### config.mk
export PLATFORM = asap7
export DESIGN_NAME = uart_rx_flat
export DESIGN_NICKNAME = d
export VERILOG_FILES = /design/src/rtl/uart_rx_if.sv /design/src/rtl/uart_rx.sv /design/src/flat_wrapper.sv
export SDC_FILE = /design/constraint.sdc
export NUM_CORES = 1
export LEC_CHECK = 0
export BUFFER_PORTS_ARGS = -buffer_cell BUFx2_ASAP7_75t_R
export CAP_MARGIN = 10
export CORE_MARGIN = 1.2
export CORE_UTILIZATION = 40
export CORNER = WC
export DETAILED_ROUTE_END_ITERATION = 10
export HOLD_SLACK_MARGIN = 12.0
export PLACE_DENSITY = 0.67
export RECOVER_POWER = 25
export SETUP_SLACK_MARGIN = 15.0
export SYNTH_ARGS = -nofsm -noshare
export SYNTH_HDL_FRONTEND = slang
export SYNTH_SLANG_ARGS = --single-unit
### constraint.sdc
# times in ps, capacitances in fF
create_clock -name clk -period 530 [get_ports clk]
set_clock_uncertainty 15 [all_clocks]
set_input_delay 53 -clock clk [delete_from_list [all_inputs] [get_ports clk]]
set_output_delay 53 -clock clk [all_outputs]
set_load 2 [all_outputs]
### src/rtl/uart_rx_if.sv
// uart_rx_if: serial line input and received-byte/status outputs of the UART receiver.
interface uart_rx_if;
    logic       rx;
    logic [7:0] data;
    logic       data_valid;
    logic       framing_err;
    logic       parity_err;
    logic       busy;
    modport master (output rx, input data, data_valid, framing_err, parity_err, busy);
    modport slave  (input rx, output data, data_valid, framing_err, parity_err, busy);
endinterface

### src/rtl/uart_rx.sv
// uart_rx: 16x oversampled UART receiver, 8N1 by default or 8E1 with UART_RX_PARITY_EN defined.
// Holds the last good byte on data and pulses exactly one strobe per accepted or rejected frame.
module uart_rx #(
    parameter int CLK_FREQ = 50_000_000,
    parameter int BAUD     = 9600
) (
    input  logic     clk,
    input  logic     reset,
    uart_rx_if.slave bus
);
    localparam int DIV = CLK_FREQ / (BAUD * 16);
    localparam int CW  = (DIV > 1) ? $clog2(DIV) : 1;
`ifdef UART_RX_PARITY_EN
    typedef enum logic [2:0] {IDLE, START, DATA, PARITY, STOP} state_t;
    localparam state_t AFTER_DATA = PARITY;
`else
    typedef enum logic [2:0] {IDLE, START, DATA, STOP} state_t;
    localparam state_t AFTER_DATA = STOP;
`endif
    state_t        state_q, state_d;
    logic          rx_meta_q, rx_s_q, rx_s_d_q;
    logic [CW-1:0] div_q, div_d;
    logic [3:0]    tcnt_q, tcnt_d;
    logic [2:0]    bit_q, bit_d;
    logic [7:0]    shift_q, shift_d, data_q, data_d;
    logic          dv_q, dv_d, fe_q, fe_d;
    logic          tick, mid, last, stop_now;
`ifdef UART_RX_PARITY_EN
    logic          par_bad_q, par_bad_d, pe_q, pe_d;
`endif

    always_ff @(posedge clk) begin
        if (reset) begin
            state_q   <= IDLE;
            rx_meta_q <= 1'b1;
            rx_s_q    <= 1'b1;
            rx_s_d_q  <= 1'b1;
            div_q     <= '0;
            tcnt_q    <= 4'd0;
            bit_q     <= 3'd0;
            shift_q   <= 8'h00;
            data_q    <= 8'h00;
            dv_q      <= 1'b0;
            fe_q      <= 1'b0;
`ifdef UART_RX_PARITY_EN
            par_bad_q <= 1'b0;
            pe_q      <= 1'b0;
`endif
        end else begin
            state_q   <= state_d;
            rx_meta_q <= bus.rx;
            rx_s_q    <= rx_meta_q;
            rx_s_d_q  <= rx_s_q;
            div_q     <= div_d;
            tcnt_q    <= tcnt_d;
            bit_q     <= bit_d;
            shift_q   <= shift_d;
            data_q    <= data_d;
            dv_q      <= dv_d;
            fe_q      <= fe_d;
`ifdef UART_RX_PARITY_EN
            par_bad_q <= par_bad_d;
            pe_q      <= pe_d;
`endif
        end
    end

    // START samples mid-bit at tcnt 7; every later bit is 16 ticks on, i.e. tcnt 15 after the clear
    always_comb begin
        state_d = state_q;
        case (state_q)
            IDLE:    state_d = (rx_s_d_q && !rx_s_q) ? START : IDLE;
            START:   state_d = !mid ? START : rx_s_q ? IDLE : DATA;
            DATA:    state_d = (last && bit_q == 3'd7) ? AFTER_DATA : DATA;
`ifdef UART_RX_PARITY_EN
            PARITY:  state_d = last ? STOP : PARITY;
`endif
            STOP:    state_d = last ? IDLE : STOP;
            default: state_d = IDLE;
        endcase
    end

    always_comb begin
        tick     = div_q == CW'(DIV - 1);
        div_d    = tick ? '0 : div_q + 1'b1;
        mid      = tick && tcnt_q == 4'd7;
        last     = tick && tcnt_q == 4'd15;
        tcnt_d   = (state_d != state_q) ? 4'd0 : tcnt_q + {3'd0, tick};
        bit_d    = (state_q != DATA) ? 3'd0 : bit_q + {2'd0, last};
        shift_d  = (state_q == DATA && last) ? {rx_s_q, shift_q[7:1]} : shift_q;
        stop_now = state_q == STOP && last;
`ifdef UART_RX_PARITY_EN
        par_bad_d = (state_q == PARITY && last) ? (rx_s_q != ^shift_q) : par_bad_q;
        pe_d      = stop_now && rx_s_q && par_bad_q;
        dv_d      = stop_now && rx_s_q && !par_bad_q;
`else
        dv_d      = stop_now && rx_s_q;
`endif
        fe_d     = stop_now && !rx_s_q;
        data_d   = dv_d ? shift_q : data_q;
    end

    always_comb begin
        bus.busy        = state_q != IDLE;
        bus.data        = data_q;
        bus.data_valid  = dv_q;
        bus.framing_err = fe_q;
`ifdef UART_RX_PARITY_EN
        bus.parity_err  = pe_q;
`else
        bus.parity_err  = 1'b0;
`endif
    end
endmodule

### src/flat_wrapper.sv
// flat-port wrapper written by rule: the top's interface ports become plain ports
module uart_rx_flat 
#(
    parameter int CLK_FREQ = 50_000_000,
    parameter int BAUD     = 9600
)
  (clk, reset, bus_rx, bus_data, bus_data_valid, bus_framing_err, bus_parity_err, bus_busy);
  uart_rx_if bus_i ();
  input  logic clk;
  input  logic reset;
  input wire logic [$bits(bus_i.rx)-1:0] bus_rx;
  output wire logic [$bits(bus_i.data)-1:0] bus_data;
  output wire logic [$bits(bus_i.data_valid)-1:0] bus_data_valid;
  output wire logic [$bits(bus_i.framing_err)-1:0] bus_framing_err;
  output wire logic [$bits(bus_i.parity_err)-1:0] bus_parity_err;
  output wire logic [$bits(bus_i.busy)-1:0] bus_busy;
  assign bus_i.rx = bus_rx;
  assign bus_data = bus_i.data;
  assign bus_data_valid = bus_i.data_valid;
  assign bus_framing_err = bus_i.framing_err;
  assign bus_parity_err = bus_i.parity_err;
  assign bus_busy = bus_i.busy;
  uart_rx #(.CLK_FREQ(CLK_FREQ), .BAUD(BAUD)) u_core (.clk(clk), .reset(reset), .bus(bus_i));
endmodule
==> impl_metrics.ini, run 1 <==
[outcome]
status = complete, no violations

[sta]
hold_violations = 0
slew_headroom_pct = 35.27
setup_viol = 0
worst_slew_pin_slew_ps = 207.1
finalSetupTns_ps = 0
drv_slew = 0
period_share_pct = 91.35
fmax_mhz = 2065
rsz0062_at_grt = false
period_needed_ps = 484.2

[drt]
firstDrtPassIters = 2
route.detailed.wl_per_inst_um = 1.401
via_per_inst = 5.926
drt.antenna.violating_nets = 0
drc_errors = 0
vias = 1612
drt_iter0_markers = 38
routed_wl_um = 381

[critical_path]
path_class = reg -> reg
crit_path_end = u_core.state_q[1]
critPathLaunchType = register
reg2reg_to = u_core.state_q[1]
crit_arrival_ps = 527
cp-end-kind = register
r2r_setup_slack_ps = 46
ff2ff_path_depth = 6
r2r_start = u_core.div_q[4]
startpoint = u_core.div_q[4]
cp_data_required_time_ps = 573
crit_fanout = 8

[final_layout]
layout-drive-gt1-share_pct = 35.85
fill_cells = 352
fin_nets = 214
fin_area_sq_um = 28.75
final_cells = 272
antennaDiodeCount = 0
area_growth_pct = 4.230

[yosys]
syn_area_sq_um = 27.59
ys_seq_area_share_pct = 41.23
synth.net_count = 211
avgSynthCellArea_sq_um = 0.1326
yosysMostFrequentCell = DFFHQNx1
synthDistinctLibCells = 28
synth-main-ff-cell = DFFHQNx1
synth_commonest_cells = DFFHQNx1, NAND2x1, INVx1, OA211x2, BUFx2
ys_ff_latch = 39
synth_top_area_share_pct = 41.23
post-synth-top-area-cell = DFFHQNx1
yosysWarnings = 1
postSynth.asyncResetShare_pct = 0
syn_inst = 208
synthTopCellsByArea = DFFHQNx1, NAND2x1, OA211x2, BUFx6f, INVx1

[floorplanning]
fp.dieH_um = 10.70
start_util_pct = 41.22
io_pins = 15
num_rows = 30
core_sq_um = 66.92
die_x_um = 10.70
fp.dieArea_sq_um = 114.6

[placed_design]
gp_congestion = 0.5081
dpl_cell_area_sq_um = 27.64
dp.cells = 259
io_buffers = 13
place_hpwl_um = 271.6

[clock_tree]
clockBufferDepth = 2
worstSkewPairLatency_ps = 80
numClockSinks = 39
cts_tree = done
path_clk_slew_ps = 60
ctsResizeCount = 0
cts_made_buffers = 5
cts-root-buf = BUFx2
cts.htree.levels = 2

[run]
drv_cap = 0

[power]
netSwitchingFraction_pct = 23.47
intPower_w = 0.00008670
pwr-share-seq_pct = 61.5
pwr-share-comb_pct = 4.6
ir_drop_mv = 1.117
power_leakage_nw = 358.9
p_per_area_mw_per_mm2 = 3956
p_switching_w = 0.00002670
pwr-share-clk_pct = 33.9

[hold_path]
holdPathStages = 4
hold_class = in -> reg

[global_route]
grtUsageTotal_pct = 4.410
grt_max_degree = 17
grt_pass1_wl_um = 650
grt_pass1_vias = 1474
grt_overflow = 0
[metal layers]
| layer | routed length (um) | GRT usage (%) | part of all wire (%) | vias up |
|---|---|---|---|---|
| M7 | 0 | 0 | 0 | - |
| M6 | 0 | 0 | 0 | 0 |
| M5 | 12 | 1.638 | 3.1 | 0 |
| M4 | 25 | 1.578 | 6.6 | 18 |
| M3 | 173 | 8.107 | 45 | 61 |
| M2 | 169 | 10.23 | 44 | 858 |
| M1 | - | - | - | 675 |
[power groups by stage]
stage                     sequential (W)  clock (W)  combinational [W]
after CTS                      0.0000700  0.0000395         0.00000520
final                          0.0000700  0.0000386         0.00000518
after global routing           0.0000701  0.0000416         0.00000548
after global placement         0.0000730          0         0.00000466
after detailed placement       0.0000730          0         0.00000468
after floorplan                0.0000728          0         0.00000437
[final cells by class]
type                    count  area (sq um)  area share (%)
tie cells                   1       0.04374          0.1521
repair buffers             24         1.750           6.085
inverters                  27         1.181           4.107
clock buffers               6        0.5686           1.978
well taps                  60         1.750           6.085
multi-input cells         113         11.91           41.43
flip-flops and latches     39         11.37           39.55
clock inverters             2        0.1750          0.6085
[cell families after synthesis]
logic type | count (synthesis) | synth area share, %
other | 1 | 0.1586
xor gates and xnor gates | 7 | 4.070
and+or+nand+nor | 80 | 26.80
AOI/OAI and AO/OA | 26 | 12.32
buffers and inverters | 55 | 15.43
DFF | 39 | 41.23
[per-stage QoR]
stage | setup slack, ps | total power (W) | util, % | hold slack (ps)
floorplan | 27.72 | 0.00007721 | - | 52.31
global placement | 54.92 | 0.00007761 | 41.31 | 52.92
detailed placement | 54.58 | 0.00007763 | 41.31 | 53.28
CTS | 46.84 | 0.0001147 | 42.96 | 17.84
global route | 31.19 | 0.0001172 | 42.96 | 18.61
finish | 45.85 | 0.0001138 | 42.96 | 22.01
[state kept, by name (all words and copies together) (netlist names)]
signal	count
u_core.div_q	9
u_core.bus.data	8
u_core.shift_q	8
u_core.tcnt_q	4
u_core.bit_q	3
u_core.state_q	2
u_core.bus.data_valid	1
u_core.bus.framing_err	1
u_core.rx_meta_q	1
u_core.rx_s_d_q	1
u_core.rx_s_q	1
[cell usage in the layout, fill, tap and decap left out, types with 2 or more instances in the layout]
cell       n
OR4x2      3
OR5x1      2
AND2x2     5
OR5x2      2
OA21x2     3
XOR2x2     3
AND3x1    10
AND4x1     3
NAND2x1   28
INVx1     27
OR3x1     12
XNOR2x2    4
BUFx2     29
NOR2x1     4
OA211x2   16
DFFHQNx1  39
OR4x1      3
AOI211x1   3
OR2x2      7
[critical path, stage by stage, from the launching register on]
cell and delay (ps):
DFFHQNx1 108, NAND2x1 25, OR5x1 93, BUFx2 54, OR5x2 94, OR3x1 51
AOI221x1 22
[worst min-delay path by stage]
| stage | endpoint | slack, ps | start |
|---|---|---|---|
| 2_1_floorplan | u_core.rx_s_q | 52 | u_core.rx_meta_q |
| 6_report | u_core.bus.framing_err | 22 | reset |
| 3_5_place_dp | u_core.rx_s_q | 53 | u_core.rx_meta_q |
| 3_3_place_gp | u_core.rx_s_q | 53 | u_core.rx_meta_q |
| 4_1_cts | u_core.bus.framing_err | 18 | reset |
| 5_1_grt | u_core.bus.framing_err | 19 | reset |
[timing repair]
item / 4_1_cts / 5_1_grt
hold endpoints to repair: 6 / 0
setup buffers: 0 / 0
hold buffers: 5 / 0
Power figures use the tool's default switching activity.
==> run 2, diff against run 1 <==
--- a/config.mk
+++ b/config.mk
@@ -12,7 +12,7 @@
 export CORNER = WC
 export DETAILED_ROUTE_END_ITERATION = 10
 export HOLD_SLACK_MARGIN = 12.0
-export PLACE_DENSITY = 0.67
+export PLACE_DENSITY = 0.69
 export RECOVER_POWER = 25
 export SETUP_SLACK_MARGIN = 15.0
 export SYNTH_ARGS = -nofsm -noshare
==> constraint.sdc (replaced) <==
# times in ps, capacitances in fF
create_clock -name clk -period 420 [get_ports clk]
set_clock_uncertainty 15 [all_clocks]
set_input_delay 42 -clock clk [delete_from_list [all_inputs] [get_ports clk]]
set_output_delay 42 -clock clk [all_outputs]
set_load 2 [all_outputs]
==> run 2 against run 1 <==
Against the previous run:
- the flow now finishes with violations (setup timing)
- critical path type unchanged
- register-to-register slack lost 64 ps
- flip-flop and latch count is the same
- total power grew 43%
- maximum frequency grew 10%
- routed wire length grew 17%
- via count grew 14%
- non-clock buffer count grew 36
- sequential power grew 26%
- final area grew 12%
==> impl_metrics.ini, run 2 (synthesis results as in run 1) <==
[outcome]
status = complete, but fails checks
violations = setup timing

[clock_tree]
cts_made_buffers = 5
cts-root-buf = BUFx2
numClockSinks = 39
clockBufferDepth = 2
cts.htree.levels = 2
path_clk_slew_ps = 57
cts_tree = done
worstSkewPairLatency_ps = 82

[placed_design]
dpl_cell_area_sq_um = 29.54
place_hpwl_um = 286.3
dp_slack_ps = -6.097
io_buffers = 13
gp_congestion = 0.5042

[sta]
setup_viol = 21
slew_headroom_pct = 54.78
period_share_pct = 104.4
drv_slew = 0
worst_slew_pin_slew_ps = 144.7
rsz0062_at_grt = true
holdWs_ps = 30.98
hold_violations = 0
fin_ws_ps = -18.38
fmax_mhz = 2281
period_needed_ps = 438.4

[critical_path]
cp_data_required_time_ps = 466
cp_slowest_cell = DFFHQNx1
slowest_delay_ps = 94
startpoint = u_core.tcnt_q[1]
path_class = reg -> reg
r2r_start = u_core.tcnt_q[1]
reg2reg_to = u_core.shift_q[5]
critPathLaunchType = register
critical_path.top_delay_family = simple AND/OR/NAND/NOR gates
critPathBufInv = 2
crit_fanout = 8
crit_arrival_ps = 484
r2r_setup_slack_ps = -18
ff2ff_path_depth = 7
cp-end-kind = register
crit_chain = OR4x1, OR3x1, BUFx6f, OR3x1, BUFx6f, NAND2x1, OA211x2

[final_layout]
area_growth_pct = 16.86
mostFrequentLayoutCell = BUFx2
fin_nets = 250
fin_area_sq_um = 32.24
largest_reg_flops = 9
antennaDiodeCount = 0
top_register = u_core.div_q
final_cell_mix = BUFx2, DFFHQNx1, NAND2x1, INVx1, OA211x2
fill_cells = 338
layout-drive-gt1-share_pct = 45.16

[global_route]
grt_pass1_wl_um = 709
grt_max_degree = 17
grtUsageTotal_pct = 4.824
grt_overflow = 0
grt_pass1_vias = 1668

[power]
ir_drop_mv = 2.150
power_w = 0.0001622
power_leakage_nw = 442.6
p_per_area_mw_per_mm2 = 5032

[floorplanning]
num_rows = 30
fp.dieH_um = 10.70
start_util_pct = 41.22
io_pins = 15
fp.dieArea_sq_um = 114.6
core_sq_um = 66.92
die_x_um = 10.70

[drt]
drc_errors = 0
drt.antenna.violating_nets = 0
vias = 1835
drt_iter0_markers = 49
firstDrtPassIters = 2
routed_wl_um = 446
via_per_inst = 5.958
route.detailed.wl_per_inst_um = 1.448

[hold_path]
min_to = u_core.bus.framing_err
hold_class = in -> reg
min_from = reset
holdPathStages = 5

[run]
drv_cap = 0
-- run 2: changes by cell type in the layout (fill, tap and decap cells not counted) --
cell	previous run	this run
AND2x2	5	4
INVx5	1	0
BUFx6f	0	5
BUFx3	0	7
BUFx24	0	1
BUFx2	29	54
AND2x4	0	1
INVx3	1	0
-- run 2: tightest hold or removal path, stage by stage --
cell and delay [ps]:
BUFx2 19, BUFx2 23, BUFx2 30, NOR2x1 17
AND4x1 27
-- run 2: how the worst max path moves through the flow --
stage	slack, ps	endpoint	cells after the start
2_1_floorplan	-82	u_core.bus.data[6]	9
3_3_place_gp	-6	u_core.shift_q[0]	7
3_5_place_dp	-6	u_core.bit_q[2]	6
4_1_cts	-14	u_core.shift_q[1]	7
5_1_grt	-32	u_core.shift_q[1]	7
6_report	-18	u_core.shift_q[5]	7
-- run 2: timing repair --
| action | in CTS | in global routing |
|---|---|---|
| endpoints found under the setup margin | 31 | 28 |
| resized for setup | 3 | 3 |
| pin swaps | 16 | 8 |
| hold buffers | 6 | 0 |
| cloned | 1 | 1 |
| setup buffers | 6 | 6 |
| endpoints found under the hold margin | 7 | 0 |
-- run 2: per-layer routing --
layer / GRT usage [%] / wire [um]
M2: 10.51 / 182
M3: 9.591 / 221
M4: 1.650 / 30
M5: 1.675 / 12
M6: 0 / 0
M7: 0 / 0
-- run 2: through the flow --
step                      TNS, ps  utilization, %  std cells
final                      -338.2           48.17        308
after global routing       -612.9           48.17        308
after CTS                  -195.0           47.32        301
after detailed placement   -72.03           44.14        280
after global placement     -75.71           44.14        280
after floorplan            -828.5               -        208
-- run 2: cell type report --
class	instances	area [sq um]	share of cell area [%]
clock buffers	8	1.079	3.347
flip-flops and latches	39	11.37	35.28
repair buffers	60	4.841	15.02
well taps	60	1.750	5.427
tie cells	1	0.04374	0.1357
multi-input cells	113	11.97	37.13
inverters	27	1.181	3.663
-- run 2: where the power goes --
| part | leakage, nW | internal [W] | switching [W] |
|---|---|---|---|
| Sequential | 101 | 0.0000869 | 0.000000839 |
| Clock | 19.8 | 0.0000377 | 0.0000285 |
| Combinational | 322 | 0.00000369 | 0.00000406 |
| Total | 443 | 0.000128 | 0.0000334 |
==> run 3, diff against run 2 <==
--- a/config.mk
+++ b/config.mk
@@ -7,12 +7,14 @@
 export LEC_CHECK = 0
 export BUFFER_PORTS_ARGS = -buffer_cell BUFx2_ASAP7_75t_R
 export CAP_MARGIN = 10
+export CELL_PAD_IN_SITES_DETAIL_PLACEMENT = 0
+export CELL_PAD_IN_SITES_GLOBAL_PLACEMENT = 1
 export CORE_MARGIN = 1.2
 export CORE_UTILIZATION = 40
 export CORNER = WC
 export DETAILED_ROUTE_END_ITERATION = 10
 export HOLD_SLACK_MARGIN = 12.0
-export PLACE_DENSITY = 0.69
+export PLACE_DENSITY = 0.8
 export RECOVER_POWER = 25
 export SETUP_SLACK_MARGIN = 15.0
 export SYNTH_ARGS = -nofsm -noshare
==> run 3 against run 2 <==
Against the previous run:
- the flow still finishes with violations (setup timing)
- core utilization is 0.28 points lower
- total power is 4.2% lower
- critical path depth did not move
- via count shrank 6.8%
- flip-flop and latch count is the same
==> impl_metrics.ini, run 3 (synthesis results as in run 1) <==
[outcome]
status = complete, but fails checks
violations = setup timing

[floorplanning]
num_rows = 30
start_util_pct = 41.22
core_sq_um = 66.92
die_x_um = 10.70
io_pins = 15
fp.dieArea_sq_um = 114.6
fp.dieH_um = 10.70

[drt]
routed_wl_um = 402
drt_iter0_markers = 21
m2_length_um = 166
vias = 1711
drc_errors = 0
drt.antenna.violating_nets = 0
wl_m4_um = 28
highest-signal-layer = M5
route.m3.wl_um = 193
via_per_inst = 5.592
route.detailed.wl_per_inst_um = 1.314
firstDrtPassIters = 2

[critical_path]
path_depth = 7
r2r_start = u_core.tcnt_q[2]
startpoint = u_core.tcnt_q[2]
slowest_delay_ps = 89
cp-end-kind = register
critPathLaunchType = register
reg2reg_to = u_core.shift_q[3]
crit_chain = OR4x1, OR3x1, BUFx6f, OR3x1, BUFx6f, NAND2x1, OA211x2
r2r_setup_slack_ps = -14
critPathBufInv = 2
crit_path_end = u_core.shift_q[3]
crit_arrival_ps = 475
cp_slowest_cell = DFFHQNx1
crit_fanout = 8
ff2ff_path_depth = 7
critical_path.top_delay_family = simple AND/OR/NAND/NOR gates
cp_data_required_time_ps = 461
path_class = reg -> reg

[final_layout]
regArea_sq_um = 11.37
final_cell_mix = BUFx2, DFFHQNx1, NAND2x1, INVx1, OA211x2
top_register = u_core.div_q
mostFrequentLayoutCell = BUFx2
antennaDiodeCount = 0
area_growth_pct = 16.17
fill_cells = 348
fin_nets = 248
multiInputGateArea_sq_um = 11.91
largest_reg_flops = 9
layout-drive-gt1-share_pct = 44.72
fin_area_sq_um = 32.05

[clock_tree]
cts_made_buffers = 5
numClockSinks = 39
clockBufferDepth = 2
cts-root-buf = BUFx2
worstSkewPairLatency_ps = 79
cts_tree = done
cts.htree.levels = 2
path_clk_slew_ps = 53

[global_route]
grt_max_degree = 17
grt_overflow = 0
grt_pass1_wl_um = 686
grt_pass1_vias = 1643
grtUsageTotal_pct = 4.600

[placed_design]
gp_congestion = 0.5500
place_hpwl_um = 287.9
io_buffers = 13
dpl_cell_area_sq_um = 29.57

[sta]
worst_slew_pin_slew_ps = 100.3
slew_headroom_pct = 68.65
drv_slew = 0
rsz0062_at_grt = true
period_share_pct = 103.3
fin_ws_ps = -13.85
fmax_mhz = 2305
period_needed_ps = 433.9
hold_violations = 0
setup_viol = 20

[power]
p_per_area_mw_per_mm2 = 4848
power_w = 0.0001553
ir_drop_mv = 1.332
power_leakage_nw = 443.6

[hold_path]
hold_class = in -> reg
holdPathStages = 4

[run]
drv_cap = 0
[run 3: metrics by stage]
stage	setup WS, ps	setup TNS [ps]	hold slack, ps	util (%)	std cells
2_1_floorplan	-81.86	-828.5	43.36	-	208
3_3_place_gp	-6.830	-73.80	60.39	44.18	282
5_1_grt	-22.62	-388.2	13.09	47.89	306
3_5_place_dp	-8.091	-111.0	54.03	44.18	282
4_1_cts	-12.72	-205.6	13.86	47.25	302
6_report	-13.85	-214.8	16.60	47.89	306
[run 3: cell type report]
cell class,instances,share of cell area (%)
multi-input combinational,113,37.17
sequential,39,35.49
timing repair buffer,58,15.01
tap,60,5.460
inverter,27,3.685
clock buffer,8,3.048
tie,1,0.1365
[run 3: where the power goes]
group	switching [W]	internal, W	leakage [nW]
combinational	0.00000386	0.00000337	325
clock	0.0000271	0.0000329	17.4
sequential	0.000000781	0.0000869	101
total	0.0000317	0.000123	444
[run 3: how the worst min path moves through the flow]
stage / slack (ps) / to / from
detailed placement: 54 / u_core.rx_s_q / u_core.rx_meta_q
finish: 17 / u_core.bus.framing_err / reset
global placement: 60 / u_core.rx_s_q / u_core.rx_meta_q
global route: 13 / u_core.bus.framing_err / reset
CTS: 14 / u_core.bus.framing_err / reset
floorplan: 43 / u_core.rx_meta_q / bus_rx
[run 3: worst reg2reg max path: cells and delay by family (launching register included)]
| kind | cells | stage delay, ps |
|---|---|---|
| compound gates | 1 | 41 |
| buf+inv | 2 | 73 |
| simple gates | 4 | 195 |
| flops | 1 | 89 |
[run 3: what timing repair did]
action | 4_1_cts | 5_1_grt
gates resized for setup | 7 | 5
cloned | 1 | 0
endpoints found under the hold margin | 7 | 0
hold buffers | 5 | 0
setup buffers | 6 | 4
pin swaps | 25 | 7
endpoints found under the setup margin | 31 | 28
[run 3: routing by layer]
layer,up-vias,track usage (%)
M1,743,-
M2,898,9.636
M3,54,9.398
M4,16,1.363
M5,0,1.935
M6,0,0
M7,-,0
